The PDK used here is ASAP7 with modified .lib files: the timing, capacitance and power values were changed, while the .lef, .gds and wire RC files are unchanged. All results below are for the modified .lib, and differ from what the original PDK gives.

--- src/rtl/game_pkg.sv ---
// Shared 2048 move encoding and the move-input FSM state type.
// Direction codes are one-hot; the bit index matches the button order {left, up, down, right}.
package game_pkg;

    localparam logic [3:0] DIR_NONE  = 4'b0000;
    localparam logic [3:0] DIR_RIGHT = 4'b0001;
    localparam logic [3:0] DIR_DOWN  = 4'b0010;
    localparam logic [3:0] DIR_UP    = 4'b0100;
    localparam logic [3:0] DIR_LEFT  = 4'b1000;

    typedef enum logic [1:0] {
        IDLE = 2'd0,
        FIRE = 2'd1,
        HOLD = 2'd2
    } move_fsm_t;

    function automatic logic is_onehot(input logic [3:0] v);
        return (v != 4'b0000) && ((v & (v - 4'd1)) == 4'b0000);
    endfunction

endpackage

--- src/rtl/move_input_if.sv ---
// Raw push-button inputs and the one-hot move pulse of the move_input front-end.
// master drives the buttons and observes direction; slave is the move_input side.
interface move_input_if;
    logic       btn_right;
    logic       btn_left;
    logic       btn_up;
    logic       btn_down;
    logic [3:0] direction;

    modport master (
        output btn_right, btn_left, btn_up, btn_down,
        input  direction
    );

    modport slave (
        input  btn_right, btn_left, btn_up, btn_down,
        output direction
    );
endinterface

--- src/rtl/debouncer.sv ---
// One button: 2-flop synchronizer then a stability counter; stable follows din after
// DEBOUNCE_CYCLES consecutive differing synced cycles (latency DEBOUNCE_CYCLES+2), no backpressure.
module debouncer #(
    parameter int DEBOUNCE_CYCLES = 250000
) (
    input  logic clk,
    input  logic rst,
    input  logic din,
    output logic stable
);

    localparam int            CW   = $clog2(DEBOUNCE_CYCLES);
    localparam logic [CW-1:0] LAST = CW'(DEBOUNCE_CYCLES - 1);

    logic          sync0;
    logic          sync1;
    logic [CW-1:0] cnt;

    always_ff @(posedge clk) begin
        if (rst) begin
            sync0  <= 1'b0;
            sync1  <= 1'b0;
            stable <= 1'b0;
            cnt    <= '0;
        end else begin
            sync0 <= din;
            sync1 <= sync0;
            // Any agreement restarts the count, so only an unbroken run can flip stable.
            if (sync1 == stable) begin
                cnt <= '0;
            end else if (cnt == LAST) begin
                stable <= ~stable;
                cnt    <= '0;
            end else begin
                cnt <= cnt + 1'b1;
            end
        end
    end

endmodule

--- src/rtl/move_input.sv ---
// Four buttons -> debounced press events -> one single-cycle one-hot direction pulse per press.
// Latency DEBOUNCE_CYCLES+3 from raw edge, no backpressure; `MOVE_INPUT_REPEAT_EN adds hold auto-repeat.
module move_input
    import game_pkg::*;
#(
    parameter int DEBOUNCE_CYCLES = 250000,
    parameter int REPEAT_DELAY    = 50000000,
    parameter int REPEAT_PERIOD   = 15000000
) (
    input  logic         clk,
    input  logic         rst,
    move_input_if.slave  io
);

    logic [3:0] raw;
    logic [3:0] stable;
    logic [3:0] stable_q;
    logic [3:0] press;
    logic [3:0] fire_sel;
    logic [3:0] dir_nxt;
    logic       rpt_fire;
    move_fsm_t  state;
    move_fsm_t  state_nxt;

    assign raw = {io.btn_left, io.btn_up, io.btn_down, io.btn_right};

    for (genvar i = 0; i < 4; i++) begin : g_db
        debouncer #(
            .DEBOUNCE_CYCLES(DEBOUNCE_CYCLES)
        ) u_debouncer (
            .clk    (clk),
            .rst    (rst),
            .din    (raw[i]),
            .stable (stable[i])
        );
    end

    always_ff @(posedge clk) begin
        if (rst) begin
            stable_q <= 4'b0000;
        end else begin
            stable_q <= stable;
        end
    end

    assign press = stable & ~stable_q;

`ifdef MOVE_INPUT_REPEAT_EN
    localparam int RW = $clog2((REPEAT_DELAY > REPEAT_PERIOD) ? REPEAT_DELAY : REPEAT_PERIOD);
    localparam logic [RW-1:0] DELAY_LAST  = RW'(REPEAT_DELAY - 1);
    localparam logic [RW-1:0] PERIOD_LAST = RW'(REPEAT_PERIOD - 1);

    logic [RW-1:0] rpt_cnt;
    logic          rpt_ok;
    logic          rpt_first;
    logic [3:0]    fire_code;

    // rpt_cnt counts edges since the last pulse, FIRE cycles included, so the period keeps its phase.
    assign rpt_fire = (state == HOLD) && rpt_ok && (stable == fire_code) &&
                      (rpt_cnt == (rpt_first ? DELAY_LAST : PERIOD_LAST));

    always_ff @(posedge clk) begin
        if (rst) begin
            rpt_cnt   <= '0;
            rpt_ok    <= 1'b0;
            rpt_first <= 1'b0;
            fire_code <= DIR_NONE;
        end else if (state == IDLE) begin
            rpt_cnt   <= '0;
            rpt_first <= 1'b1;
            rpt_ok    <= (state_nxt == FIRE);
            if (state_nxt == FIRE) begin
                fire_code <= press;
            end
        end else begin
            if (rpt_fire) begin
                rpt_cnt   <= '0;
                rpt_first <= 1'b0;
            end else if (rpt_ok) begin
                rpt_cnt <= rpt_cnt + 1'b1;
            end
            if ((stable & ~fire_code) != 4'b0000) begin
                rpt_ok <= 1'b0;
            end
        end
    end

    assign fire_sel = (state == HOLD) ? fire_code : press;
`else
    assign rpt_fire = 1'b0;
    assign fire_sel = press;
`endif

    always_ff @(posedge clk) begin
        if (rst) begin
            state <= IDLE;
        end else begin
            state <= state_nxt;
        end
    end

    always_comb begin
        state_nxt = state;
        unique case (state)
            IDLE: begin
                // A chord goes straight to HOLD so none of its buttons can fire later.
                if (press != 4'b0000) begin
                    state_nxt = is_onehot(press) ? FIRE : HOLD;
                end
            end
            FIRE: state_nxt = HOLD;
            HOLD: begin
                if (stable == 4'b0000) begin
                    state_nxt = IDLE;
                end else if (rpt_fire) begin
                    state_nxt = FIRE;
                end
            end
            default: state_nxt = IDLE;
        endcase
    end

    always_comb begin
        dir_nxt = DIR_NONE;
        if (state_nxt == FIRE) begin
            dir_nxt = fire_sel;
        end
    end

    always_ff @(posedge clk) begin
        if (rst) begin
            io.direction <= DIR_NONE;
        end else begin
            io.direction <= dir_nxt;
        end
    end

endmodule

--- src/flat_wrapper.sv ---
// flat-port wrapper written by rule: the top's interface ports become plain ports
module move_input_flat import game_pkg::*;
#(
    parameter int DEBOUNCE_CYCLES = 250000,
    parameter int REPEAT_DELAY    = 50000000,
    parameter int REPEAT_PERIOD   = 15000000
)
  (clk, rst, io_btn_right, io_btn_left, io_btn_up, io_btn_down, io_direction);
  move_input_if io_i ();
  input  logic clk;
  input  logic rst;
  input wire logic [$bits(io_i.btn_right)-1:0] io_btn_right;
  input wire logic [$bits(io_i.btn_left)-1:0] io_btn_left;
  input wire logic [$bits(io_i.btn_up)-1:0] io_btn_up;
  input wire logic [$bits(io_i.btn_down)-1:0] io_btn_down;
  output wire logic [$bits(io_i.direction)-1:0] io_direction;
  assign io_i.btn_right = io_btn_right;
  assign io_i.btn_left = io_btn_left;
  assign io_i.btn_up = io_btn_up;
  assign io_i.btn_down = io_btn_down;
  assign io_direction = io_i.direction;
  move_input #(.DEBOUNCE_CYCLES(DEBOUNCE_CYCLES), .REPEAT_DELAY(REPEAT_DELAY), .REPEAT_PERIOD(REPEAT_PERIOD)) u_core (.clk(clk), .rst(rst), .io(io_i));
endmodule
--- config.mk ---
export PLATFORM = asap7
export DESIGN_NAME = move_input_flat
export DESIGN_NICKNAME = d
export VERILOG_FILES = /design/src/rtl/game_pkg.sv /design/src/rtl/move_input_if.sv /design/src/rtl/debouncer.sv /design/src/rtl/move_input.sv /design/src/flat_wrapper.sv
export SDC_FILE = /design/constraint.sdc
export NUM_CORES = 1
export LEC_CHECK = 0
export ABC_AREA = 1
export BC_NLDM_LIB_FILES = /design/modified/asap7sc7p5t_AO_RVT_FF_nldm_211120.lib /design/modified/asap7sc7p5t_INVBUF_RVT_FF_nldm_220122.lib /design/modified/asap7sc7p5t_OA_RVT_FF_nldm_211120.lib /design/modified/asap7sc7p5t_SIMPLE_RVT_FF_nldm_211120.lib /design/modified/asap7sc7p5t_SEQ_RVT_FF_nldm_220123.lib
export BUFFER_PORTS_ARGS = -buffer_cell BUFx2_ASAP7_75t_R
export CELL_PAD_IN_SITES_DETAIL_PLACEMENT = 1
export CELL_PAD_IN_SITES_GLOBAL_PLACEMENT = 2
export CORE_AREA = 1 1 14.9 15.1
export CORNER = BC
export DETAILED_ROUTE_END_ITERATION = 16
export DIE_AREA = 0 0 15.9 16.1
export PLACE_DENSITY = 0.88
export SETUP_SLACK_MARGIN = 15.0
export SYNTH_ARGS = -nofsm -noshare
export SYNTH_HDL_FRONTEND = slang
export SYNTH_SLANG_ARGS = --single-unit
--- constraint.sdc ---
# times in ps, capacitances in fF
create_clock -name clk -period 105 [get_ports clk]
set_input_delay 10.5 -clock clk [delete_from_list [all_inputs] [get_ports clk]]
set_output_delay 10.5 -clock clk [all_outputs]
set_load 3 [all_outputs]
--- asap7_excerpts/config.mk ---
# From asap7/config.mk (excerpt)
# The design's config.mk overrides what is set with ?=.
export DONT_USE_CELLS          = *x1p*_ASAP7* *xp*_ASAP7*
export DONT_USE_CELLS          += SDF* ICG*
export IO_PLACER_H             ?= M4
export IO_PLACER_V             ?= M5
export MIN_ROUTING_LAYER       ?= M2
export MIN_CLK_ROUTING_LAYER   ?= M4
export MAX_ROUTING_LAYER       ?= M7
--- asap7_excerpts/tech.lef ---
# From asap7/lef/asap7_tech_1x_201209.lef (excerpt)
LAYER M2
  TYPE ROUTING ;
  DIRECTION HORIZONTAL ;
  WIDTH 0.018 ;
  PITCH 0.045 0.036 ;
END M2
LAYER M3
  TYPE ROUTING ;
  DIRECTION VERTICAL ;
  PITCH 0.036 ;
  WIDTH 0.018 ;
END M3
LAYER M4
  TYPE ROUTING ;
  DIRECTION HORIZONTAL ;
  PITCH 0.048 ;
  WIDTH 0.024 ;
END M4
LAYER M5
  TYPE ROUTING ;
  DIRECTION VERTICAL ;
  PITCH 0.048 ;
  WIDTH 0.024 ;
END M5
LAYER M6
  TYPE ROUTING ;
  DIRECTION HORIZONTAL ;
  PITCH 0.064 ;
  WIDTH 0.032 ;
END M6
LAYER M7
  TYPE ROUTING ;
  DIRECTION VERTICAL ;
  PITCH 0.064 ;
  WIDTH 0.032 ;
  TYPE ROUTING ;
  DIRECTION VERTICAL ;
END M7
# From asap7/lef/asap7sc7p5t_28_R_1x_220121a.lef (excerpt)
SITE asap7sc7p5t
  CLASS CORE ;
  SIZE 0.054 BY 0.270 ;
END asap7sc7p5t
--- asap7_excerpts/setRC.tcl ---
# From asap7/setRC.tcl (excerpt)
# kohm/um and fF/um, for estimates until the routed wires are extracted.
set_layer_rc -layer M2 -resistance 4.62311E-02 -capacitance 1.84542E-01
set_layer_rc -layer M3 -resistance 3.63251E-02 -capacitance 1.53955E-01
set_layer_rc -layer M4 -resistance 2.03083E-02 -capacitance 1.89434E-01
set_layer_rc -layer M5 -resistance 1.93005E-02 -capacitance 1.71593E-01
set_layer_rc -layer M6 -resistance 1.18619E-02 -capacitance 1.76146E-01
set_layer_rc -layer M7 -resistance 1.25311E-02 -capacitance 1.47030E-01
set_wire_rc -signal -resistance 3.23151E-02 -capacitance 1.73323E-01
set_wire_rc -clock -resistance 5.13971E-02 -capacitance 1.44549E-01
--- asap7_excerpts/modified/cells.lib ---
/* Modified .lib (not the original ASAP7 values) */
/* Excerpt of the modified library that the flow read. Cells: for some kinds of gate, the type with
   the most instances after synthesis of run 1. It also covers part of the worst setup path after
   synthesis of run 1. Some of that path's arcs have their delay table, with only the index points
   near the path's slews and loads. Further tables are examples, with their first few index points
   only. Units and nominal conditions, the same in each file, are given once. Other cells,
   attributes and tables are omitted. */
/* /design/modified/asap7sc7p5t_AO_RVT_FF_nldm_211120.lib (modified) */
library (asap7sc7p5t_AO_RVT_FF_nldm_211120) {
  delay_model : table_lookup;
  capacitive_load_unit (1,ff);
  leakage_power_unit : "1pW";
  time_unit : "1ps";
  voltage_unit : "1V";
  nom_voltage : 0.77;
  lu_table_template (delay_template_7x7_x1) {
    variable_1 : input_net_transition;
    variable_2 : total_output_net_capacitance;
  }
  cell (AOI21x1_ASAP7_75t_R) {
    area : 0.11664;
    leakage_power () {
      value : 113.918;
    }
    pin (Y) {
      direction : output;
      function : "(!A1 * !B) + (!A2 * !B)";
      timing () {
        related_pin : "A1";
        timing_sense : negative_unate;
        timing_type : combinational;
        cell_rise (delay_template_7x7_x1) {
          index_1 ("5, 10, 20");
          index_2 ("0.36, 0.72, 1.44");
          values ( \
            "4.83419, 5.67354, 7.27279", \
            "5.59576, 6.52886, 8.15581", \
            "6.63772, 7.71213, 9.63033" \
          );
        }
      }
    }
    pin (A1) {
      direction : input;
      capacitance : 0.967036;
      rise_capacitance : 0.954158;
      fall_capacitance : 0.967036;
    }
    pin (A2) {
      direction : input;
      capacitance : 0.850021;
      rise_capacitance : 0.849295;
      fall_capacitance : 0.850021;
    }
    pin (B) {
      direction : input;
      capacitance : 0.968464;
      rise_capacitance : 0.968464;
      fall_capacitance : 0.966521;
    }
  }
}
/* /design/modified/asap7sc7p5t_INVBUF_RVT_FF_nldm_220122.lib (modified) */
library (asap7sc7p5t_INVBUF_RVT_FF_nldm_211120) {
  lu_table_template (delay_template_7x7_x1) {
    variable_1 : input_net_transition;
    variable_2 : total_output_net_capacitance;
  }
  cell (BUFx6f_ASAP7_75t_R) {
    area : 0.1458;
    leakage_power () {
      value : 459.237;
    }
    pin (Y) {
      direction : output;
      function : "A";
      timing () {
        related_pin : "A";
        timing_sense : positive_unate;
        timing_type : combinational;
        cell_fall (delay_template_7x7_x1) {
          index_1 ("5, 10");
          index_2 ("11.52, 23.04");
          values ( \
            "13.6286, 17.7613", \
            "15.0832, 19.2075" \
          );
        }
      }
    }
    pin (A) {
      direction : input;
      capacitance : 1.31983;
      rise_capacitance : 1.31983;
      fall_capacitance : 1.31632;
    }
  }
  cell (INVx1_ASAP7_75t_R) {
    area : 0.04374;
    leakage_power () {
      value : 63.2754;
    }
    pin (Y) {
      direction : output;
      function : "!A";
    }
    pin (A) {
      direction : input;
      capacitance : 0.560647;
      rise_capacitance : 0.560616;
      fall_capacitance : 0.560647;
    }
  }
  cell (INVx8_ASAP7_75t_R) {
    area : 0.1458;
    pin (Y) {
      direction : output;
      function : "!A";
      timing () {
        related_pin : "A";
        timing_sense : negative_unate;
        timing_type : combinational;
        cell_rise (delay_template_7x7_x1) {
          index_1 ("5, 10, 20");
          index_2 ("5.76, 11.52");
          values ( \
            "4.22438, 5.8463", \
            "5.34885, 7.18058", \
            "6.93688, 9.33664" \
          );
        }
      }
    }
    pin (A) {
      direction : input;
      capacitance : 4.19954;
      rise_capacitance : 4.19954;
      fall_capacitance : 4.19677;
    }
  }
}
/* /design/modified/asap7sc7p5t_OA_RVT_FF_nldm_211120.lib (modified) */
library (asap7sc7p5t_OA_RVT_FF_nldm_211120) {
  lu_table_template (delay_template_7x7_x1) {
    variable_1 : input_net_transition;
    variable_2 : total_output_net_capacitance;
  }
  cell (OAI21x1_ASAP7_75t_R) {
    area : 0.11664;
    leakage_power () {
      value : 159.34;
    }
    pin (Y) {
      direction : output;
      function : "(!A1 * !A2) + (!B)";
      timing () {
        related_pin : "A2";
        timing_sense : negative_unate;
        timing_type : combinational;
        cell_fall (delay_template_7x7_x1) {
          index_1 ("5, 10, 20");
          index_2 ("0.72, 1.44, 2.88");
          values ( \
            "4.91256, 6.10023, 8.42856", \
            "5.63191, 6.8983, 9.23896", \
            "6.69245, 8.12336, 10.6929" \
          );
        }
      }
    }
    pin (A1) {
      direction : input;
      capacitance : 0.978976;
      rise_capacitance : 0.978976;
      fall_capacitance : 0.967687;
    }
    pin (A2) {
      direction : input;
      capacitance : 0.852347;
      rise_capacitance : 0.851312;
      fall_capacitance : 0.852347;
    }
    pin (B) {
      direction : input;
      capacitance : 1.08932;
      rise_capacitance : 1.08883;
      fall_capacitance : 1.08932;
    }
  }
}
/* /design/modified/asap7sc7p5t_SIMPLE_RVT_FF_nldm_211120.lib (modified) */
library (asap7sc7p5t_SIMPLE_RVT_FF_nldm_250407) {
  lu_table_template (delay_template_7x7) {
    variable_1 : input_net_transition;
    variable_2 : total_output_net_capacitance;
  }
  power_lut_template (power_template_7x7) {
    variable_1 : input_transition_time;
    variable_2 : total_output_net_capacitance;
  }
  cell (AND2x2_ASAP7_75t_R) {
    area : 0.08748;
    cell_leakage_power : 152.62;
    leakage_power () {
      value : 152.62;
    }
    pin (Y) {
      direction : output;
      function : "(A * B)";
      timing () {
        related_pin : "A";
        timing_sense : positive_unate;
        timing_type : combinational;
        cell_rise (delay_template_7x7) {
          index_1 ("5, 10, 20");
          index_2 ("1.44, 2.88, 5.76");
          values ( \
            "9.96866, 11.6756, 14.6201", \
            "10.634, 12.3393, 15.2799", \
            "11.8215, 13.5359, 16.4852" \
          );
        }
      }
    }
    pin (A) {
      direction : input;
      capacitance : 0.63339;
      rise_capacitance : 0.63339;
      fall_capacitance : 0.620744;
    }
    pin (B) {
      direction : input;
      capacitance : 0.646252;
      rise_capacitance : 0.645276;
      fall_capacitance : 0.646252;
    }
  }
  cell (NAND2x1_ASAP7_75t_R) {
    area : 0.08748;
    cell_leakage_power : 132.171;
    leakage_power () {
      value : 132.171;
    }
    pin (Y) {
      direction : output;
      function : "(!A) + (!B)";
      internal_power () {
        related_pin : "B";
        rise_power (power_template_7x7) {
          index_1 ("5, 10, 20");
          index_2 ("0.72, 1.44");
          values ( \
            "0.183884, 0.201045", \
            "0.167713, 0.182602", \
            "0.161996, 0.170903" \
          );
        }
      }
    }
    pin (A) {
      direction : input;
      capacitance : 0.884764;
      rise_capacitance : 0.884764;
      fall_capacitance : 0.857154;
    }
    pin (B) {
      direction : input;
      capacitance : 0.886051;
      rise_capacitance : 0.884731;
      fall_capacitance : 0.886051;
    }
  }
  cell (NAND3x2_ASAP7_75t_R) {
    area : 0.2916;
    pin (Y) {
      direction : output;
      function : "(!A) + (!B) + (!C)";
      timing () {
        related_pin : "B";
        timing_sense : negative_unate;
        timing_type : combinational;
        cell_rise (delay_template_7x7) {
          index_1 ("5, 10");
          index_2 ("1.44, 2.88, 5.76");
          values ( \
            "5.49378, 6.70648, 9.03617", \
            "6.39386, 7.60908, 9.96898" \
          );
        }
      }
    }
    pin (A) {
      direction : input;
      capacitance : 2.3707;
      rise_capacitance : 2.36239;
      fall_capacitance : 2.3707;
    }
    pin (B) {
      direction : input;
      capacitance : 2.31317;
      rise_capacitance : 2.31317;
      fall_capacitance : 2.23956;
    }
    pin (C) {
      direction : input;
      capacitance : 2.14619;
      rise_capacitance : 2.14619;
      fall_capacitance : 2.06642;
    }
  }
  cell (NOR2x1_ASAP7_75t_R) {
    area : 0.08748;
    cell_leakage_power : 106.425;
    leakage_power () {
      value : 106.425;
    }
    pin (Y) {
      direction : output;
      function : "(!A * !B)";
      internal_power () {
        related_pin : "B";
        rise_power (power_template_7x7) {
          index_1 ("5, 10, 20");
          index_2 ("0.72, 1.44");
          values ( \
            "0.49536, 0.506808", \
            "0.482633, 0.492126", \
            "0.480383, 0.4852" \
          );
        }
      }
    }
    pin (A) {
      direction : input;
      capacitance : 0.91513;
      rise_capacitance : 0.88431;
      fall_capacitance : 0.91513;
    }
    pin (B) {
      direction : input;
      capacitance : 0.92752;
      rise_capacitance : 0.92752;
      fall_capacitance : 0.925873;
    }
  }
  cell (NOR2x2_ASAP7_75t_R) {
    area : 0.1458;
    pin (Y) {
      direction : output;
      function : "(!A * !B)";
      timing () {
        related_pin : "A";
        timing_sense : negative_unate;
        timing_type : combinational;
        cell_fall (delay_template_7x7) {
          index_1 ("5, 10, 20");
          index_2 ("1.44, 2.88");
          values ( \
            "6.23938, 7.8589", \
            "7.60199, 9.23805", \
            "9.64404, 11.718" \
          );
        }
      }
    }
    pin (A) {
      direction : input;
      capacitance : 1.77098;
      rise_capacitance : 1.71258;
      fall_capacitance : 1.77098;
    }
    pin (B) {
      direction : input;
      capacitance : 1.87033;
      rise_capacitance : 1.87033;
      fall_capacitance : 1.86678;
    }
  }
  cell (OR2x2_ASAP7_75t_R) {
    area : 0.08748;
    cell_leakage_power : 283.017;
    leakage_power () {
      value : 283.017;
    }
    pin (Y) {
      direction : output;
      function : "(A) + (B)";
      timing () {
        related_pin : "A";
        timing_sense : positive_unate;
        timing_type : combinational;
        cell_rise (delay_template_7x7) {
          index_1 ("5, 10");
          index_2 ("1.44, 2.88");
          values ( \
            "12.8553, 14.9751", \
            "14.26, 16.3742" \
          );
        }
      }
    }
    pin (A) {
      direction : input;
      capacitance : 0.568378;
      rise_capacitance : 0.555896;
      fall_capacitance : 0.568378;
    }
    pin (B) {
      direction : input;
      capacitance : 0.566322;
      rise_capacitance : 0.566322;
      fall_capacitance : 0.565756;
    }
  }
  cell (XOR2x2_ASAP7_75t_R) {
    area : 0.16038;
    cell_leakage_power : 206.613;
    leakage_power () {
      value : 206.613;
    }
    pin (Y) {
      direction : output;
      function : "(A * !B) + (!A * B)";
      timing () {
        related_pin : "A";
        timing_sense : non_unate;
        timing_type : combinational;
        cell_rise (delay_template_7x7) {
          index_1 ("5, 10, 20");
          index_2 ("1.44, 2.88, 5.76");
          values ( \
            "15.9602, 17.7464, 20.7871", \
            "16.974, 18.7631, 21.8032", \
            "18.7372, 20.5278, 23.5698" \
          );
        }
      }
    }
    pin (A) {
      direction : input;
      capacitance : 0.985868;
      rise_capacitance : 0.909532;
      fall_capacitance : 0.985868;
    }
    pin (B) {
      direction : input;
      capacitance : 1.07092;
      rise_capacitance : 1.07092;
      fall_capacitance : 1.06445;
    }
  }
}
/* /design/modified/asap7sc7p5t_SEQ_RVT_FF_nldm_220123.lib (modified) */
library (asap7sc7p5t_SEQ_RVT_FF_nldm_220123) {
  lu_table_template (delay_template_7x7) {
    variable_1 : input_net_transition;
    variable_2 : total_output_net_capacitance;
  }
  power_lut_template (passive_power_template_7x1) {
    variable_1 : input_transition_time;
  }
  cell (DFFHQNx1_ASAP7_75t_R) {
    area : 0.2916;
    leakage_power () {
      value : 262.215;
    }
    pin (QN) {
      direction : output;
      function : "IQN";
      timing () {
        related_pin : "CLK";
        timing_sense : non_unate;
        timing_type : rising_edge;
        cell_rise (delay_template_7x7) {
          index_1 ("5, 10, 20");
          index_2 ("2.88, 5.76, 11.52");
          values ( \
            "25.0944, 30.4732, 39.8886", \
            "26.0026, 31.3935, 40.8166", \
            "27.5357, 32.9154, 42.33" \
          );
        }
      }
    }
    pin (CLK) {
      direction : input;
      capacitance : 0.568991;
      rise_capacitance : 0.564019;
      fall_capacitance : 0.568991;
      internal_power () {
        when : "(!D * !QN)";
        fall_power (passive_power_template_7x1) {
          index_1 ("5, 10");
          values ( \
            "0.569352, 0.564756" \
          );
        }
      }
    }
    pin (D) {
      direction : input;
      capacitance : 0.677272;
      rise_capacitance : 0.677272;
      fall_capacitance : 0.674989;
    }
    ff (IQN,IQNN) {
      clocked_on : "CLK";
      next_state : "!D";
    }
  }
}
Results with the modified .lib:
# Use of the excerpt's cells after synthesis of run 1
# synth_cell_usage
cell_type,count,area_um2
NAND2x1,144,12.597
INVx1,112,4.899
DFFHQNx1,94,27.410
NOR2x1,59,5.161
XOR2x2,29,4.651
AOI21x1,24,2.799
NOR2x2,13,1.895
OAI21x1,13,1.516
AND2x2,8,0.700
BUFx6f,3,0.437
NAND3x2,2,0.583
OR2x2,2,0.175
INVx8,1,0.146
other types (18),137,16.038
total,641,79.009

# Cell delays on the worst setup path before layout of run 1
# Ideal clock, no wire load.
# synth_path_start
path_type,register to register
launch_clock_arrival_ps,0.0
# synth_path_arcs
cell_type,pins,edges,input_transition_ps,load_fF,cell_delay_ps,t_out_ps
DFFHQNx1,CLK->QN,rise->rise,0.0,3.93,26.1,26.1
NOR2x2,A->Y,rise->fall,18.7,1.98,10.1,36.3
NAND2x1,B->Y,fall->rise,10.9,1.08,5.3,41.6
INVx2,A->Y,rise->fall,6.7,4.22,6.7,48.2
NAND3x2,B->Y,fall->rise,9.4,2.63,7.3,55.5
OAI21x1,A2->Y,rise->fall,10.7,1.32,6.8,62.3
BUFx6f,A->Y,fall->fall,8.8,11.77,14.8,77.1
INVx8,A->Y,fall->rise,11.4,11.14,7.4,84.4
NAND2x2,B->Y,rise->fall,9.5,1.87,3.9,88.4
NOR2x2,B->Y,fall->rise,4.8,0.68,4.5,92.8
# synth_capture
t_arrival_ps,92.8
required_ps,96.1
path_slack_ps,3.2

Results with the modified .lib:
==> flow_summary.toml, run 1 <==
[yosys]
synth_top_area_share_pct = 34.69
syn_inst = 641
syn-num-nets = 647
synthTopCellsByArea = "DFFHQNx1 35%, NAND2x1 16%, NAND3x1 10%"
syn-cell-area_um2 = 79.01
synth_common_cells = "144 x NAND2x1, 112 x INVx1, 94 x DFFHQNx1"
yosysMostFrequentCell = "NAND2x1"
synth-seq-area-share_pct = 34.69
yosys_register_bits = 94
ys_async_sr_fraction_pct = 0
syn_avg_cell_area_um2 = 0.1233
synth.distinct_cells = 31
yosys.area.top_type = "DFFHQNx1"
yosys_warnings = 1
ys.flop_type = "DFFHQNx1"

[drt]
dr.pass1.iters = 3
wl_m3_um = 748
routed_wl_um = 1335
m4_length_um = 33
vias_per_cell = 5.468
drt_iter0_drc = 34
vias = 4916
wirelength_m2_um = 535
ant_nets = 0
wl_per_cell_um = 1.485
drc = 0

[min_path]
worstHoldStart = "rst"
min_path_type = "in -> reg"
whs_path_depth = 4
holdPathEnd = "u_core.stable_q[0]"

[pwr]
p_comb_share_pct = 3.4
power.total_mw = 1.813
vdd_ir_drop_max_mv = 6.629
internal-power_mw = 1.222
powerDensity_nw_per_um2 = 18040
power.share.clock_pct = 38.5
power_switching_mw = 0.5916
power_frac_seq_pct = 58.2
switching_share_pct = 32.62
p_leak_nw = 128.4

[timing]
timing.fmax_ghz = 9.857
timing.hold.ws_ps = 3.003
post-route-period-util_pct = 96.62
slew-limit-headroom_pct = 89.12
fin_crit_ps = 101.5
rsz0062_at_grt = "true"
hold_viol = 0
slew_viol_final = 0
setup_slack_ps = 3.547
timing.setup.tns_ps = 0
setup_viol = 0
worstMarginPinSlew_ps = 34.82
fin_skew_ps = 3.629

[place]
dp_hpwl_um = 961.6
post_dp_cell_area_um2 = 88.50
gp_congestion = 0.5294
io_buffers = 9
dp_slack_ps = -0.4062
place_inst = 797

[die]
initial_core_util_pct = 41.51
die_w_um = 15.90
die_y_um = 16.10
ios = 10
coreArea_um2 = 190.4
num_rows = 51
fp.dieArea_um2 = 256.0

[grt]
grt_max_degree = 17
grt_usage_pct = 6.718
grt_pass1_wl_um = 2273
gr-total-overflow = 0
grt_pass1_vias = 5215

[finish]
final_util_pct = 52.80
drive_above_1_share_pct = 44.92
nNetsFinal = 798
stdcell_count = 899
fillCellCount = 1320
diodes = 0
fin_area_um2 = 100.5
syn2layout_area_growth_pct = 27.20

[clocking]
cts.sinks = 94
htreeDepth = 3
clk_pin_slew_ps = 20
cts_root_buf = "BUFx4"
cts_buffers = 9
cts_tree = "done"
clk_latency_ps = 43
cts_buffer_depth = 2

[worst_setup_path]
cp-start-kind = "register"
rr_worst_depth = 6
r2r_setup_slack_ps = 4
reg2reg_to = "u_core.g_db[0].u_debouncer.cnt[8]"
arrival_ps = 138
crit_required_ps = 142
r2r-start = "u_core.g_db[0].u_debouncer.cnt[3]"
crit_fanout = 8
crit_type = "reg -> reg"
end_kind = "register"

[outcome]
status = "complete, no violations"

[job]
max_cap_violations = 0
cells in the final DEF, fill, tap and decap left out:
| cell type | count |
|---|---|
| NAND2x1 | 117 |
| BUFx3 | 113 |
| DFFHQNx1 | 89 |
| INVx1 | 88 |
| INVx2 | 58 |
| NAND3x1 | 47 |
| NOR2x1 | 46 |
| NAND2x2 | 33 |
| XOR2x2 | 29 |
| NOR2x2 | 26 |
| AOI21x1 | 24 |
| BUFx2 | 19 |
| BUFx6f | 14 |
| OAI21x1 | 13 |
| BUFx4 | 9 |
| OA21x2 | 7 |
| INVx3 | 7 |
| NAND3x2 | 6 |
| AND2x2 | 6 |
| AO21x1 | 5 |
| XNOR2x2 | 5 |
| DFFHQNx2 | 5 |
| AND2x4 | 4 |
| AND4x1 | 4 |
| INVx5 | 4 |
| OR2x2 | 2 |
| AND3x1 | 2 |
| AND3x4 | 2 |
| INVx4 | 2 |
| NOR3x1 | 2 |
| CKINVDCx5p33 | 2 |
| INVx8 | 1 |
| AND4x2 | 1 |
| OR2x6 | 1 |
| OR4x1 | 1 |
| AOI211x1 | 1 |
| INVx6 | 1 |
| CKINVDCx6p67 | 1 |
power by group through the flow:
stage | sequential (mW) | clock (mW) | combinational [mW]
final | 1.06 | 0.697 | 0.0609
after global placement | 1.10 | 0 | 0.0472
after global routing | 1.05 | 0.748 | 0.0645
after CTS | 1.06 | 0.712 | 0.0603
after floorplan | 1.10 | 0 | 0.0353
after detailed placement | 1.10 | 0 | 0.0479
state kept, by name, indices dropped and copies added (netlist names):
name and flops:
u_core.state 2, u_core.g_db.u_debouncer.sync0 4, u_core.io.direction 4, u_core.g_db.u_debouncer.stable 4, u_core.g_db.u_debouncer.cnt 72, u_core.g_db.u_debouncer.sync1 4, u_core.stable_q 4
cells by family after synthesis:
kind of cell           synth area share (%)
AND/OR/NAND/NOR                       40.32
buffers and inverters                 10.94
flip-flops                            34.69
AO/OA/AOI/OAI                         7.142
XOR/XNOR                              6.902
worst max-delay path: stages (launching register included):
cell and delay (ps):
DFFHQNx1 27, INVx1 8, NAND3x2 13, NOR2x2 9, AOI21x1 10, BUFx6f 15
AND2x2 10
final cells by class:
type,count,area (um2),area share (%)
Multi-Input combinational cell,384,46.23,46.00
Sequential cell,94,27.48,27.35
Timing Repair Buffer,145,13.24,13.17
Inverter,157,8.194,8.153
Tap cell,102,2.974,2.960
Clock inverter,6,1.283,1.277
Clock buffer,10,0.9914,0.9865
Timing Repair inverter,1,0.1021,0.1016
repair_timing:
action / 4_1_cts / 5_1_grt
hold buffers: 13 / 0
gates cloned: 1 / 0
pin swaps: 38 / 29
setup endpoints to repair: 84 / 86
gates resized for setup: 37 / 15
setup buffers: 53 / 19
hold endpoints to repair: 15 / 0
routing by layer:
metal	global-route usage (%)	share of wire (%)
M6	0	0
M2	14.47	40
M7	0	0
M3	14.82	56
M5	1.441	1.3
M4	1.596	2.5
worst max-delay path by stage:
stage	from	slack, ps	end	cells past startpoint
floorplan	u_core.g_db[0].u_debouncer.cnt[0]	4	u_core.g_db[0].u_debouncer.cnt[6]	6
global placement	u_core.g_db[2].u_debouncer.cnt[14]	2	u_core.g_db[2].u_debouncer.cnt[0]	10
detailed placement	u_core.g_db[2].u_debouncer.cnt[14]	-0.4	u_core.g_db[2].u_debouncer.cnt[5]	10
CTS	u_core.g_db[3].u_debouncer.cnt[14]	5	u_core.g_db[3].u_debouncer.cnt[17]	7
global route	u_core.g_db[1].u_debouncer.cnt[7]	-1	u_core.g_db[1].u_debouncer.cnt[11]	9
finish	u_core.g_db[0].u_debouncer.cnt[3]	4	u_core.g_db[0].u_debouncer.cnt[8]	6
Power figures use the tool's default switching activity.
==> inputs of run 2 (changes only) <==
--- a/config.mk
+++ b/config.mk
@@ -10,11 +10,11 @@
 export BUFFER_PORTS_ARGS = -buffer_cell BUFx2_ASAP7_75t_R
 export CELL_PAD_IN_SITES_DETAIL_PLACEMENT = 1
 export CELL_PAD_IN_SITES_GLOBAL_PLACEMENT = 2
-export CORE_AREA = 1 1 14.9 15.1
+export CORE_AREA = 1 1 14.4 14.6
 export CORNER = BC
 export DETAILED_ROUTE_END_ITERATION = 16
-export DIE_AREA = 0 0 15.9 16.1
-export PLACE_DENSITY = 0.88
+export DIE_AREA = 0 0 15.4 15.6
+export PLACE_DENSITY = 0.93
 export SETUP_SLACK_MARGIN = 15.0
 export SYNTH_ARGS = -nofsm -noshare
 export SYNTH_HDL_FRONTEND = slang
==> constraint.sdc (replaced) <==
# times in ps, capacitances in fF
create_clock -name clk -period 120 [get_ports clk]
set_input_delay 12 -clock clk [delete_from_list [all_inputs] [get_ports clk]]
set_output_delay 12 -clock clk [all_outputs]
set_load 3 [all_outputs]
Results with the modified .lib:
==> run 2 against run 1 <==
Total power fell by 15%; global-route usage decreased by 0.46 points; clock power down 18%; clock skew about the same; first-iteration DRC count increased by 79%; critical path depth is the same.
==> flow_summary.toml, run 2 (same netlist as run 1, synthesis figures left out) <==
[grt]
gr-total-overflow = 0
grt_usage_pct = 6.263
grt_max_degree = 16
grt_pass1_vias = 4780
grt_pass1_wl_um = 2017

[drt]
drc = 0
vias_per_cell = 5.517
routed_wl_um = 1208
vias = 4579
wl_per_cell_um = 1.455
dr.pass1.iters = 3
ant_nets = 0
drt_iter0_drc = 61

[clocking]
htreeDepth = 3
clk_latency_ps = 42
cts_root_buf = "BUFx4"
cts_buffers = 9
cts_tree = "done"
clk_pin_slew_ps = 19
cts.sinks = 94
cts_buffer_depth = 2

[pwr]
power.total_mw = 1.545
p_leak_nw = 103.9
vdd_ir_drop_max_mv = 6.280
powerDensity_nw_per_um2 = 17090

[place]
dp_slack_ps = 4.503
place_inst = 752
io_buffers = 9
gp_congestion = 0.5289
dp_hpwl_um = 882.6

[worst_setup_path]
end_kind = "register"
cpPeakStageDelay_ps = 27
critical_path.startpoint = "u_core.g_db[0].u_debouncer.cnt[1]"
r2r-start = "u_core.g_db[0].u_debouncer.cnt[1]"
cp-start-kind = "register"
crit_type = "reg -> reg"
crit_chain = "NOR2x2 > NAND3x2 > NOR2x2 > AOI21x1 > BUFx3 > AND2x2"
path_buf_inv = 1
slowest_stage = "DFFHQNx1"
crit_fanout = 7
crit_required_ps = 156
crit_family = "simple AND/OR/NAND/NOR gates"
crit_top_cell = "NOR2x2"
arrival_ps = 140

[finish]
largest_reg_flops = 72
top_register = "u_core.g_db.u_debouncer.cnt"
multi_input_area_um2 = 43.42
most-common-layout-cells = "143 x NAND2x1, 106 x INVx1, 90 x DFFHQNx1, 57 x NOR2x1, 50 x NAND3x1"
stdcell_count = 830
drive_above_1_share_pct = 31.51
mostFrequentLayoutCell = "NAND2x1"
syn2layout_area_growth_pct = 14.38
nNetsFinal = 731
diodes = 0
seq_area_um2 = 27.47
fillCellCount = 1252

[min_path]
min_path_type = "in -> reg"
worstHoldStart = "rst"

[die]
initial_core_util_pct = 43.88
die_w_um = 15.40
ios = 10
die_y_um = 15.60
coreArea_um2 = 180.1
fp.dieArea_um2 = 240.2
num_rows = 50

[timing]
hold_viol = 0
fin_crit_ps = 103.7
post-route-period-util_pct = 86.46
fin_skew_ps = 3.626
setup_viol = 0
timing.setup.tns_ps = 0
slew-limit-headroom_pct = 89.20
rsz0062_at_grt = "true"
timing.fmax_ghz = 9.639
worstMarginPinSlew_ps = 34.57
setup_slack_ps = 16.25
slew_viol_final = 0

[outcome]
status = "complete, no violations"

[job]
max_cap_violations = 0
## run 2: cell count changes in the layout (fill, tap and decap cells not counted), moves of 9 or more
cell,delta
NAND2x1,+26
BUFx3,-64
INVx1,+18
NAND2x2,-25
NOR2x1,+11
INVx2,-15
NOR2x2,-11
BUFx6f,-9
## run 2: final timing paths
kind / end / slack [ps] / depth (start not counted)
max: u_core.g_db[0].u_debouncer.cnt[6] / 16 / 6
min: u_core.g_db[2].u_debouncer.sync1 / 6 / 4
max reg2reg: u_core.g_db[0].u_debouncer.cnt[6] / 16 / 6
min reg2reg: u_core.g_db[2].u_debouncer.sync1 / 18 / 1
## run 2: metrics by stage
stage	cell area, um2	util, %	hold WS [ps]
after floorplan	79.01	-	13.14
after global placement	82.44	45.78	20.41
after detailed placement	82.44	45.78	20.55
after CTS	86.81	48.21	2.748
after global routing	90.37	50.19	3.344
final	90.37	50.19	5.602
## run 2: final cells by class
type / count / share of cell area, %
clock buffer: 9 / 1.016
clock inverter: 7 / 1.113
inverter: 157 / 8.696
multi-input combinational: 385 / 48.05
sequential: 94 / 30.40
tap: 100 / 3.227
timing repair buffer: 77 / 7.406
timing repair inverter: 1 / 0.09681
## run 2: worst reg2reg max path: cells and delay by family, from the launching register on
kind,cells,stage delay [ps]
AO/OA/AOI/OAI,1,8
buffers and inverters,1,16
flip-flops,1,27
AND/OR/NAND/NOR,4,46
## run 2: layer usage
metal | track usage [%] | routed length [um] | vias up
M6 | 0 | 0 | 0
M7 | 0 | 0 | -
M3 | 14.03 | 651 | 42
M5 | 1.967 | 22 | 0
M1 | - | - | 2051
M2 | 12.87 | 504 | 2470
M4 | 1.304 | 29 | 16
## run 2: what timing repair did
action | in CTS | in global routing
endpoints found under the setup margin | 34 | 54
hold endpoints to repair | 13 | 0
hold buffers | 14 | 0
setup buffers | 15 | 31
gates resized for setup | 5 | 19
pin swaps | 4 | 11
gates cloned | 0 | 2
## run 2: power breakdown
part / switching (mW) / internal [mW]
Combinational: 0.0317 / 0.0187
Clock: 0.450 / 0.121
Sequential: 0.00444 / 0.919
Total: 0.486 / 1.06
==> inputs of run 3 (changes only) <==
--- a/config.mk
+++ b/config.mk
@@ -8,13 +8,12 @@
 export ABC_AREA = 1
 export BC_NLDM_LIB_FILES = /design/modified/asap7sc7p5t_AO_RVT_FF_nldm_211120.lib /design/modified/asap7sc7p5t_INVBUF_RVT_FF_nldm_220122.lib /design/modified/asap7sc7p5t_OA_RVT_FF_nldm_211120.lib /design/modified/asap7sc7p5t_SIMPLE_RVT_FF_nldm_211120.lib /design/modified/asap7sc7p5t_SEQ_RVT_FF_nldm_220123.lib
 export BUFFER_PORTS_ARGS = -buffer_cell BUFx2_ASAP7_75t_R
-export CELL_PAD_IN_SITES_DETAIL_PLACEMENT = 1
-export CELL_PAD_IN_SITES_GLOBAL_PLACEMENT = 2
-export CORE_AREA = 1 1 14.4 14.6
+export CAP_MARGIN = 20
+export CORE_AREA = 1 1 13.1 13.3
 export CORNER = BC
 export DETAILED_ROUTE_END_ITERATION = 16
-export DIE_AREA = 0 0 15.4 15.6
-export PLACE_DENSITY = 0.93
+export DIE_AREA = 0 0 14.1 14.3
+export PLACE_DENSITY = 0.73
 export SETUP_SLACK_MARGIN = 15.0
 export SYNTH_ARGS = -nofsm -noshare
 export SYNTH_HDL_FRONTEND = slang
Results with the modified .lib:
==> run 3 against run 2 <==
Clock power increased by 3%; critical path type unchanged; core utilization increased by 10 points; design area decreased by 1.8%; via count decreased by 1.9%; combinational power decreased by 6.5%; sequential power about the same; setup slack improved by 0.84 ps; critical path depth unchanged.
==> flow_summary.toml, run 3 (same netlist as run 1, synthesis figures left out) <==
[die]
coreArea_um2 = 146.3
num_rows = 45
initial_core_util_pct = 54.00
die_w_um = 14.10
ios = 10
fp.dieArea_um2 = 201.6
die_y_um = 14.30

[finish]
top_register = "u_core.g_db.u_debouncer.cnt"
fillCellCount = 776
largest_reg_flops = 72
most-common-layout-cells = "143 x NAND2x1, 111 x INVx1, 92 x DFFHQNx1, 57 x NOR2x1, 51 x NAND3x1"
fin_area_um2 = 88.76
nNetsFinal = 721
diodes = 0
drive_above_1_share_pct = 29.44
syn2layout_area_growth_pct = 12.35
mostFrequentLayoutCell = "NAND2x1"

[drt]
drc = 0
vias = 4491
m4_length_um = 30
ant_nets = 0
wl_m3_um = 508
wirelength_m2_um = 439
dr.pass1.iters = 2
drt_iter0_drc = 80
vias_per_cell = 5.544
routed_wl_um = 998
wl_per_cell_um = 1.232

[grt]
grt_usage_pct = 6.512
grt_max_degree = 17
grt_pass1_vias = 4385
gr-total-overflow = 0
grt_pass1_wl_um = 1769

[timing]
timing.fmax_ghz = 9.718
hold_viol = 0
fin_crit_ps = 102.9
worstMarginPinSlew_ps = 34.59
timing.setup.tns_ps = 0
rsz0062_at_grt = "true"
slew_viol_final = 0
slew-limit-headroom_pct = 89.19
fin_skew_ps = 3.089
post-route-period-util_pct = 85.76
setup_viol = 0

[clocking]
cts_buffers = 9
cts_root_buf = "BUFx4"
cts_tree = "done"
htreeDepth = 3
cts_buffer_depth = 2
cts.sinks = 94
clk_pin_slew_ps = 20
clk_latency_ps = 42

[worst_setup_path]
crit_required_ps = 157
cp-start-kind = "register"
crit_fanout = 7
reg2reg_to = "u_core.g_db[3].u_debouncer.cnt[12]"
crit_chain = "NOR2x1 > AND2x4 > NAND3x2 > OAI21x1 > BUFx6f > AOI21x1"
rr_worst_depth = 6
arrival_ps = 140
cpPeakStageDelay_ps = 26
slowest_stage = "DFFHQNx1"
r2r_setup_slack_ps = 17
end_kind = "register"
crit_type = "reg -> reg"
r2r-start = "u_core.g_db[3].u_debouncer.cnt[3]"

[min_path]
holdPathEnd = "u_core.g_db[0].u_debouncer.sync1"
whs_path_depth = 4
worstHoldStart = "rst"
min_path_type = "in -> reg"

[pwr]
p_comb_share_pct = 3.0
power.share.clock_pct = 37.7
switching_share_pct = 31.78
powerDensity_nw_per_um2 = 17540
power_frac_seq_pct = 59.3
internal-power_mw = 1.062
power_switching_mw = 0.4949
vdd_ir_drop_max_mv = 5.048
p_leak_nw = 101.0
power.total_mw = 1.557

[outcome]
status = "complete, no violations"

[place]
io_buffers = 9
post_dp_cell_area_um2 = 81.94
gp_congestion = 0.5036
dp_hpwl_um = 755

[job]
max_cap_violations = 0
run 3: cell types whose count changed in the layout (fill, tap and decap cells not counted), sizes merged:
cell and delta:
CKINVDC -1, NAND2 -1, BUF -8
run 3: critical path: cells and delay by family (launching register included):
| family | cells | cell delay (ps) |
|---|---|---|
| and+or+nand+nor | 3 | 30 |
| DFF | 1 | 26 |
| AOI/OAI and AO/OA | 2 | 22 |
| buffers and inverters | 1 | 17 |
run 3: repair_timing:
action	in CTS	in global routing
hold buffers	14	0
hold endpoints to repair	14	0
endpoints found under the setup margin	33	57
cloned	0	0
pin swaps	1	9
setup buffers	10	31
resized for setup	4	6
run 3: worst max-delay path by stage:
| stage | startpoint | endpoint | slack, ps | cells after the start |
|---|---|---|---|---|
| 2_1_floorplan | u_core.g_db[3].u_debouncer.cnt[14] | u_core.g_db[3].u_debouncer.cnt[9] | 18 | 9 |
| 5_1_grt | u_core.g_db[3].u_debouncer.cnt[2] | u_core.g_db[3].u_debouncer.cnt[12] | 12 | 6 |
| 4_1_cts | u_core.g_db[2].u_debouncer.cnt[1] | u_core.g_db[2].u_debouncer.cnt[10] | 15 | 9 |
| 3_3_place_gp | u_core.g_db[3].u_debouncer.cnt[14] | u_core.g_db[3].u_debouncer.cnt[12] | 10 | 7 |
| 3_5_place_dp | u_core.g_db[3].u_debouncer.cnt[14] | u_core.g_db[3].u_debouncer.cnt[12] | 8 | 7 |
| 6_report | u_core.g_db[3].u_debouncer.cnt[3] | u_core.g_db[3].u_debouncer.cnt[12] | 17 | 6 |
run 3: routing by layer:
metal / track usage, % / share of wire (%)
M4: 1.597 / 3.0
M6: 0 / 0
M3: 12.89 / 51
M5: 2.285 / 2.0
M7: 0 / 0
M2: 14.90 / 44
run 3: power groups by stage:
stage | clock network, mW | registers, mW | logic, mW
after detailed placement | 0 | 0.960 | 0.0350
after CTS | 0.602 | 0.924 | 0.0431
after global routing | 0.632 | 0.923 | 0.0505
after floorplan | 0 | 0.960 | 0.0291
after global placement | 0 | 0.960 | 0.0347
final | 0.587 | 0.923 | 0.0473
run 3: stage by stage:
step / hold slack (ps) / instances / util, % / setup slack (ps)
finish: 4.020 / 810 / 60.67 / 17.09
global route: 2.626 / 810 / 60.67 / 12.28
CTS: 1.400 / 779 / 58.65 / 14.63
detailed placement: 20.51 / 739 / 56.00 / 8.018
global placement: 20.47 / 739 / 56.00 / 10.21
floorplan: 13.14 / 641 / - / 18.23
run 3: area by class of cell:
| type | count | area, um2 | area share [%] |
|---|---|---|---|
| inverter | 157 | 7.786 | 8.771 |
| tap | 90 | 2.624 | 2.957 |
| clock inverter | 7 | 0.9185 | 1.035 |
| sequential | 94 | 27.44 | 30.91 |
| multi-input combinational | 384 | 43.14 | 48.60 |
| clock buffer | 9 | 0.9185 | 1.035 |
| timing repair buffer | 69 | 5.934 | 6.685 |
